### config.mk
export PLATFORM = ihp-sg13g2
export DESIGN_NAME = imem_port_arbiter
export DESIGN_NICKNAME = d
export VERILOG_FILES = /design/src/rtl/imem_port_arbiter.sv
export SDC_FILE = /design/constraint.sdc
export NUM_CORES = 1
export LEC_CHECK = 0
export ABC_AREA = 0
export BUFFER_PORTS_ARGS = -buffer_cell sg13g2_buf_2
export CAP_MARGIN = 20
export CORE_ASPECT_RATIO = 0.8
export CORE_UTILIZATION = 51
export CTS_CLUSTER_DIAMETER = 50
export DETAILED_ROUTE_END_ITERATION = 6
export PLACE_DENSITY = 0.83
export SETUP_SLACK_MARGIN = 0.02
export SYNTH_ARGS = -nofsm -noshare
export SYNTH_HDL_FRONTEND = slang
export SYNTH_SLANG_ARGS = --single-unit
### constraint.sdc
create_clock -name clk -period 2.63 [get_ports clk]
set_input_delay 0.3945 -clock clk [delete_from_list [all_inputs] [get_ports clk]]
set_output_delay 0.3945 -clock clk [all_outputs]
set_load 0.03 [all_outputs]
### src/rtl/imem_port_arbiter.sv
// imem_port_arbiter: shares the single-port imem between the IF fetch port and the loader/debug port.
// Define IMEM_ARB_PERF_EN to add perf_stall_cnt, a saturating count of stall cycles.
module imem_port_arbiter #(
   parameter int unsigned ADDR_W     = 8,
   parameter int unsigned DATA_W     = 32,
   parameter int unsigned MEM_LAT    = 1,
   parameter int unsigned STARVE_MAX = 4
) (
   input  logic              clk,
   input  logic              reset,
   input  logic              f_req,
   input  logic [ADDR_W-1:0] f_addr,
   output logic              f_gnt,
   output logic              f_rvalid,
   output logic [DATA_W-1:0] f_rdata,
   output logic              stall,
   input  logic              l_req,
   input  logic              l_we,
   input  logic [ADDR_W-1:0] l_addr,
   input  logic [DATA_W-1:0] l_wdata,
   output logic              l_gnt,
   output logic              l_rvalid,
   output logic [DATA_W-1:0] l_rdata,
   output logic              mem_en,
   output logic              mem_we,
   output logic [ADDR_W-1:0] mem_addr,
   output logic [DATA_W-1:0] mem_wdata,
   input  logic [DATA_W-1:0] mem_rdata
`ifdef IMEM_ARB_PERF_EN
   ,
   output logic [15:0]       perf_stall_cnt
`endif
);

   localparam int unsigned LAT_W = 3;
   localparam int unsigned STV_W = 4;

   typedef enum logic {IDLE, BUSY} state_t;

   state_t             state_q;
   state_t             state_d;
   logic [LAT_W-1:0]   lat_q;
   logic [STV_W-1:0]   starve_q;
   logic               owner_l_q;
   logic               owner_we_q;
   logic               fetch_win;
   logic               capture;

   // State register
   always_ff @(posedge clk or posedge reset) begin
      if (reset) state_q <= IDLE;
      else       state_q <= state_d;
   end

   // Next state: one grant per IDLE visit, BUSY until the latency counter expires
   always_comb begin
      state_d = state_q;
      case (state_q)
         IDLE:    if (f_req || l_req) state_d = BUSY;
         BUSY:    if (lat_q == '0)    state_d = IDLE;
         default: state_d = IDLE;
      endcase
   end

   // Grant and memory strobe; loader wins unless fetch has waited STARVE_MAX grants
   always_comb begin
      fetch_win = 1'b0;
      f_gnt     = 1'b0;
      l_gnt     = 1'b0;
      mem_en    = 1'b0;
      mem_we    = 1'b0;
      mem_addr  = '0;
      mem_wdata = '0;
      stall     = f_req & ~f_rvalid & ~reset;
      if (state_q == IDLE && !reset) begin
         fetch_win = f_req & (~l_req | (starve_q == STV_W'(STARVE_MAX)));
         f_gnt     = fetch_win;
         l_gnt     = l_req & ~fetch_win;
         mem_en    = f_gnt | l_gnt;
         mem_we    = l_gnt & l_we;
         if (l_gnt)      mem_addr = l_addr;
         else if (f_gnt) mem_addr = f_addr;
         if (l_gnt && l_we) mem_wdata = l_wdata;
      end
   end

   // Read data is on mem_rdata in the last counted cycle; rvalid lands the cycle after
   assign capture = (state_q == BUSY) && (lat_q == LAT_W'(1));

   always_ff @(posedge clk or posedge reset) begin
      if (reset) begin
         lat_q      <= '0;
         owner_l_q  <= 1'b0;
         owner_we_q <= 1'b0;
         f_rvalid   <= 1'b0;
         l_rvalid   <= 1'b0;
         f_rdata    <= '0;
         l_rdata    <= '0;
      end else begin
         f_rvalid <= 1'b0;
         l_rvalid <= 1'b0;
         if (mem_en) begin
            owner_l_q  <= l_gnt;
            owner_we_q <= mem_we;
            lat_q      <= LAT_W'(MEM_LAT);
         end else if (state_q == BUSY && lat_q != '0) begin
            lat_q <= lat_q - LAT_W'(1);
         end
         if (capture) begin
            if (owner_l_q) begin
               l_rvalid <= 1'b1;
               l_rdata  <= owner_we_q ? '0 : mem_rdata;
            end else begin
               f_rvalid <= 1'b1;
               f_rdata  <= mem_rdata;
            end
         end
      end
   end

   // Consecutive loader grants taken while fetch is waiting
   always_ff @(posedge clk or posedge reset) begin
      if (reset)                                        starve_q <= '0;
      else if (!f_req || f_gnt)                         starve_q <= '0;
      else if (l_gnt && starve_q != STV_W'(STARVE_MAX)) starve_q <= starve_q + STV_W'(1);
   end

`ifdef IMEM_ARB_PERF_EN
   always_ff @(posedge clk or posedge reset) begin
      if (reset)                               perf_stall_cnt <= '0;
      else if (stall && perf_stall_cnt != '1)  perf_stall_cnt <= perf_stall_cnt + 16'd1;
   end
`endif

endmodule

# [Word level (Yosys, flattened, before mapping)]
# Index checks and enable logic that the tools add are counted.
[classes] order_cmp=0 add_sub_neg=2 bitwise=13 n_mux=21 n_div=0 reduce_logical=15 mul=0 eq_ne=3 n_shift=0
[op_table] cell="$mux 32" n=3
[op_table] cell="$mux 8" n=3
[op_table] cell="$mux 1" n=10
[op_table] cell="$mux 4" n=2
[op_table] cell="$mux 3" n=2
[op_table] cell="$not 1->1" n=6
[op_table] cell="$and 1x1->1" n=5
[op_table] cell="$logic_and 1x1->1" n=5
[op_table] cell="$add 4x1->4 const B" n=1
[op_table] cell="$eq 4x3->1 const B" n=1
[op_table] cell="$ne 4x3->1 const B" n=1
[op_table] cell="$reduce_and 2->1" n=2
[op_table] cell="$reduce_bool 2->1" n=2
[op_table] cell="$eq 3x1->1 const B" n=1
[op_table] cell="$logic_not 3->1" n=1
[op_table] cell="$reduce_bool 3->1" n=1
[op_table] cell="$sub 3x1->3 const B" n=1
[op_table] cell="$logic_not 1->1" n=2
[op_table] cell="$logic_or 1x1->1" n=2
[op_table] cell="$or 1x1->1" n=2
[op_table] cell="$pmux 1 s2" n=1
[word_totals] word_cells=63 in_bits=85 reg_bits=76 memories=0 output_inout_bits=111 mem_bits_ro=0 latchBits=0 mem_bits_rw=0

# [Longest topological paths before layout]
[logic_depth] depth_word=9 mapped_depth=7 depth_no_buf=4

# [Worst setup path before layout]
# OpenSTA, ideal clock, no wires.
[synth_timing] kind="input to output" start="input port reset" end="output port mem_wdata[10]" n_path_buf=2 t_arrival_ns=1.072 t_required_ns=2.236 stages=5 setup_slack_ns=1.164 path_cell_list="nor2_1 -> and4_1 -> buf_8 -> buf_16 -> and2_1"
[synth_via] elab_chain_cells=3
[synth_rtl] item="from (decl)" line_no="10" text="input logic reset,"
[synth_rtl] item="$logic_not 1->1 (no line)"
[synth_rtl] item="$logic_and 1x1->1" line_no="75" text="if (state_q == IDLE && !reset) begin"
[synth_rtl] item="$mux 32" line_no="75"
[synth_rtl] item="to (decl)" line_no="27" text="output logic [DATA_W-1:0] mem_wdata,"
# No other way between the ends.

# [Worst setup path after layout]
[layout_timing] start="register state_q" end="output port mem_wdata[26]"
[layout_via] elab_chain_cells=3
[layout_rtl] item="from (decl)" line_no="40" text="state_t state_q;"
[layout_rtl] item="from (signal assigned)" line_no="52" text="else state_q <= state_d;"
[layout_rtl] item="$not 1->1"
[layout_rtl] item="$logic_and 1x1->1" line_no="75"
[layout_rtl] item="$mux 32" line_no="75"
# No other way between the ends.

==> run_results.csv <==
group,metric,value,unit
critical_path,crit_arrival,1680,ps
detailed_routing,dr.first_iter.drc_count,187,
detailed_routing,routed_wl,15.8,mm
critical_path,cp_max_fo,8,
synthesis,syn-num-nets,422,
synthesis,yosys.area_share.simple,0.198,
clocking,clockRootBuffer,"buf_4",
global_route,grt_util_metal2,0.233,
timing,tightestPinTransition,389,ps
synthesis,synth_comb_area_leader,"simple AND/OR/NAND/NOR gates",
global_route,antenna_found_initial,0,
cells_and_area,layout_commonest_cell,"buf_2",
place,io_buffers,195,
timing,clock.fmax,483,MHz
synthesis,syn_avg_cell_area,19.3,sq um
clocking,cts_buffer_depth,2,
floorplanning,nWellTaps,0,
synthesis,synth_seq_cells,76,
detailed_routing,wl_metal3,7.80,mm
timing,grt_setup_unrepaired,"no",
timing,finalHoldViolations,0,
detailed_routing,drt-metal2-wl,7.74,mm
synthesis,synth_compound_area_frac,0.0769,
run,maxCapViolCount,0,
power_and_ir_drop,seq_power_share,0.511,
synthesis,netlist_top_cells_area,"dfrbpq_1 57%, mux2_1 8.9%, nand2b_1 5.0%, o21ai_1 5.0%, and2_1 4.6%",
detailed_routing,drc_errors,0,
detailed_routing,dr_wl_metal4,213,um
timing,period_minus_slack,2070,ps
timing,setup_viol,0,
floorplanning,core,12400,sq um
status,run_status,"finished, violations left",
cells_and_area,layout.nets,654,
synthesis,ys_types,27,
global_route,grt_usage,0.0989,
place,gp_congestion,0.648,
power_and_ir_drop,swShare,0.298,
floorplanning,ioPinCount,196,
cells_and_area,syn2layout_area_growth,32.7,%
synthesis,yosys.area.top_type,"dfrbpq_1",
floorplanning,initial_utilization,0.525,
cells_and_area,drive_gt1_frac,0.382,
detailed_routing,postRouteAntennaNets,0,
detailed_routing,vias,3111,
power_and_ir_drop,ir_drop,12.9,mV
synthesis,yosysSeqAreaShare,0.574,
place,hpwlAfterDp,13.1,mm
clocking,h-tree-depth,4,
power_and_ir_drop,p_comb_frac,0.332,
clocking,ctsHoldBuffers,0,
floorplanning,dieHeight,136,um
min_path,min_path_type,"in2reg",
power_and_ir_drop,power.switching,1430,uW
synthesis,synth_mux_area_frac,0.0895,
global_route,grt_pass1_wl,24.1,mm
timing,skew,5.75,ps
global_route,grt_overflow,0,
cells_and_area,final_cell_mix,"197 x buf_2, 76 x dfrbpq_1, 39 x buf_1",
power_and_ir_drop,power.total,4800,uW
floorplanning,die_w,161,um
global_route,first_global_vias,3448,
clocking,post-cts-setup-buffers,0,
global_route,grt_max_degree,17,
timing,drv_fanout,1,
critical_path,crit_path_end_kind,"primary output",
status,failed_checks,"max-fanout violations",
clocking,cts_tree,"done",
global_route,busiest_layer,"Metal2",
clocking,clk_latency,330,ps
critical_path,cp-start-kind,"flip-flop",
synthesis,ys_warn_count,1,
global_route,globalRoutemetal3Util,0.169,
global_route,grtUsagemetal4,0.00216,
synthesis,synth_top_area_frac,0.574,
detailed_routing,viasPerCell,5.45,
detailed_routing,routedWlPerCell,27.6,um
synthesis,synth_xor_area_frac,0,
clocking,cts_resized,0,
synthesis,synth_area,6490,sq um
floorplanning,die_area,21900,sq um
synthesis,syn_inst,337,
power_and_ir_drop,power_density,558,nW/um^2
clocking,path_clk_slew,30,ps
power_and_ir_drop,p_int,3370,uW
timing,maxSlewViolCount,0,
clocking,clkSinkCount,76,
floorplanning,rows,26,
timing,fin_crit_sh,0.788,
power_and_ir_drop,total_leakage_power,0.300,uW
power_and_ir_drop,clkPwrFrac,0.157,
cells_and_area,antenna_cells,0,
timing,fin_setup_tns,0,ps
detailed_routing,drtPass1Iterations,4,
critical_path,critPathRequiredTime,2240,ps
clocking,cts_buffers,17,
timing,slew_headroom,0.845,
critical_path,crit_type,"reg2out",
==> worst paths after layout <==
kind | depth (start not counted) | slack (ps) | from | end
max | 6 | 560 | state_q$_DFF_PP0_ | mem_wdata[26]
min | 3 | 250 | mem_rdata[27] | l_rdata[27]$_DFFE_PP0P_
max reg2reg | 6 | 1150 | lat_q[1]$_DFFE_PP0P_ | f_rdata[14]$_DFFE_PP0P_
min reg2reg | 2 | 280 | l_rdata[0]$_DFFE_PP0P_ | l_rdata[0]$_DFFE_PP0P_
max in group asynchronous | 5 | 1470 | reset | l_rdata[14]$_DFFE_PP0P_
min in group asynchronous | 2 | 450 | reset | l_rdata[25]$_DFFE_PP0P_
==> power groups by stage <==
stage | sequential (uW) | clock (uW) | combinational [uW]
2_1_floorplan | 2850 | 0 | 632
3_3_place_gp | 2440 | 0 | 1570
3_5_place_dp | 2470 | 0 | 1610
4_1_cts | 2460 | 766 | 1620
5_1_grt | 2500 | 817 | 1720
6_report | 2460 | 752 | 1600
==> stage by stage <==
step	utilization	setup WS, ps	hold WS [ps]	cell area [sq um]	std cells
finish	0.697	559	247	8610	571
global route	0.697	401	216	8610	571
global placement	0.663	778	272	8200	550
floorplan	-	706	276	6490	337
detailed placement	0.663	686	277	8200	550
CTS	0.697	556	238	8610	571
==> synthesized netlist by cell type, drive strengths merged <==
cell type / instances
a22oi: 1
nand4: 2
or2: 2
nor4: 3
a21o: 3
a21oi: 12
nor3: 1
nand2: 36
dfrbpq: 76
nand3: 20
and3: 2
inv: 7
a221oi: 1
nand3b: 1
buf: 23
and4: 1
nor2: 8
mux2: 32
nand2b: 36
o21ai: 36
and2: 33
nor2b: 1
==> sequential cells by signal, indices dropped and copies added, names as in the netlist <==
name / count
l_rvalid: 1
owner_we_q: 1
starve_q: 4
lat_q: 3
f_rdata: 32
f_rvalid: 1
owner_l_q: 1
state_q: 1
l_rdata: 32
==> layout make-up <==
type | instances | area, sq um
fill | 587 | 3750
sequential | 76 | 3720
multi-input combinational | 231 | 2360
timing repair buffer | 236 | 2070
clock buffer | 17 | 392
inverter | 7 | 38.1
clock inverter | 4 | 21.8
==> cells by family (layout without fill, tap and decap cells) <==
group           count (synthesis)  after routing
simple gates                  146            146
flops                          76             76
compound gates                 53             53
mux                            32             32
buf+inv                        30            264
==> critical path, stage by stage, from the launching register on <==
cell and delay [ps]:
dfrbpq_1 230, nor2_1 230, and4_1 300, buf_1 180, buf_1 170, and2_1 120, buf_2 120
==> layer usage <==
| metal | up-vias | share of wire |
|---|---|---|
| Metal1 | 1665 | - |
| Metal3 | 45 | 0.49 |
| Metal4 | 2 | 0.014 |
| Metal5 | - | 0.00076 |
| Metal2 | 1399 | 0.49 |
No activity file was read; power rests on OpenSTA's default activity.
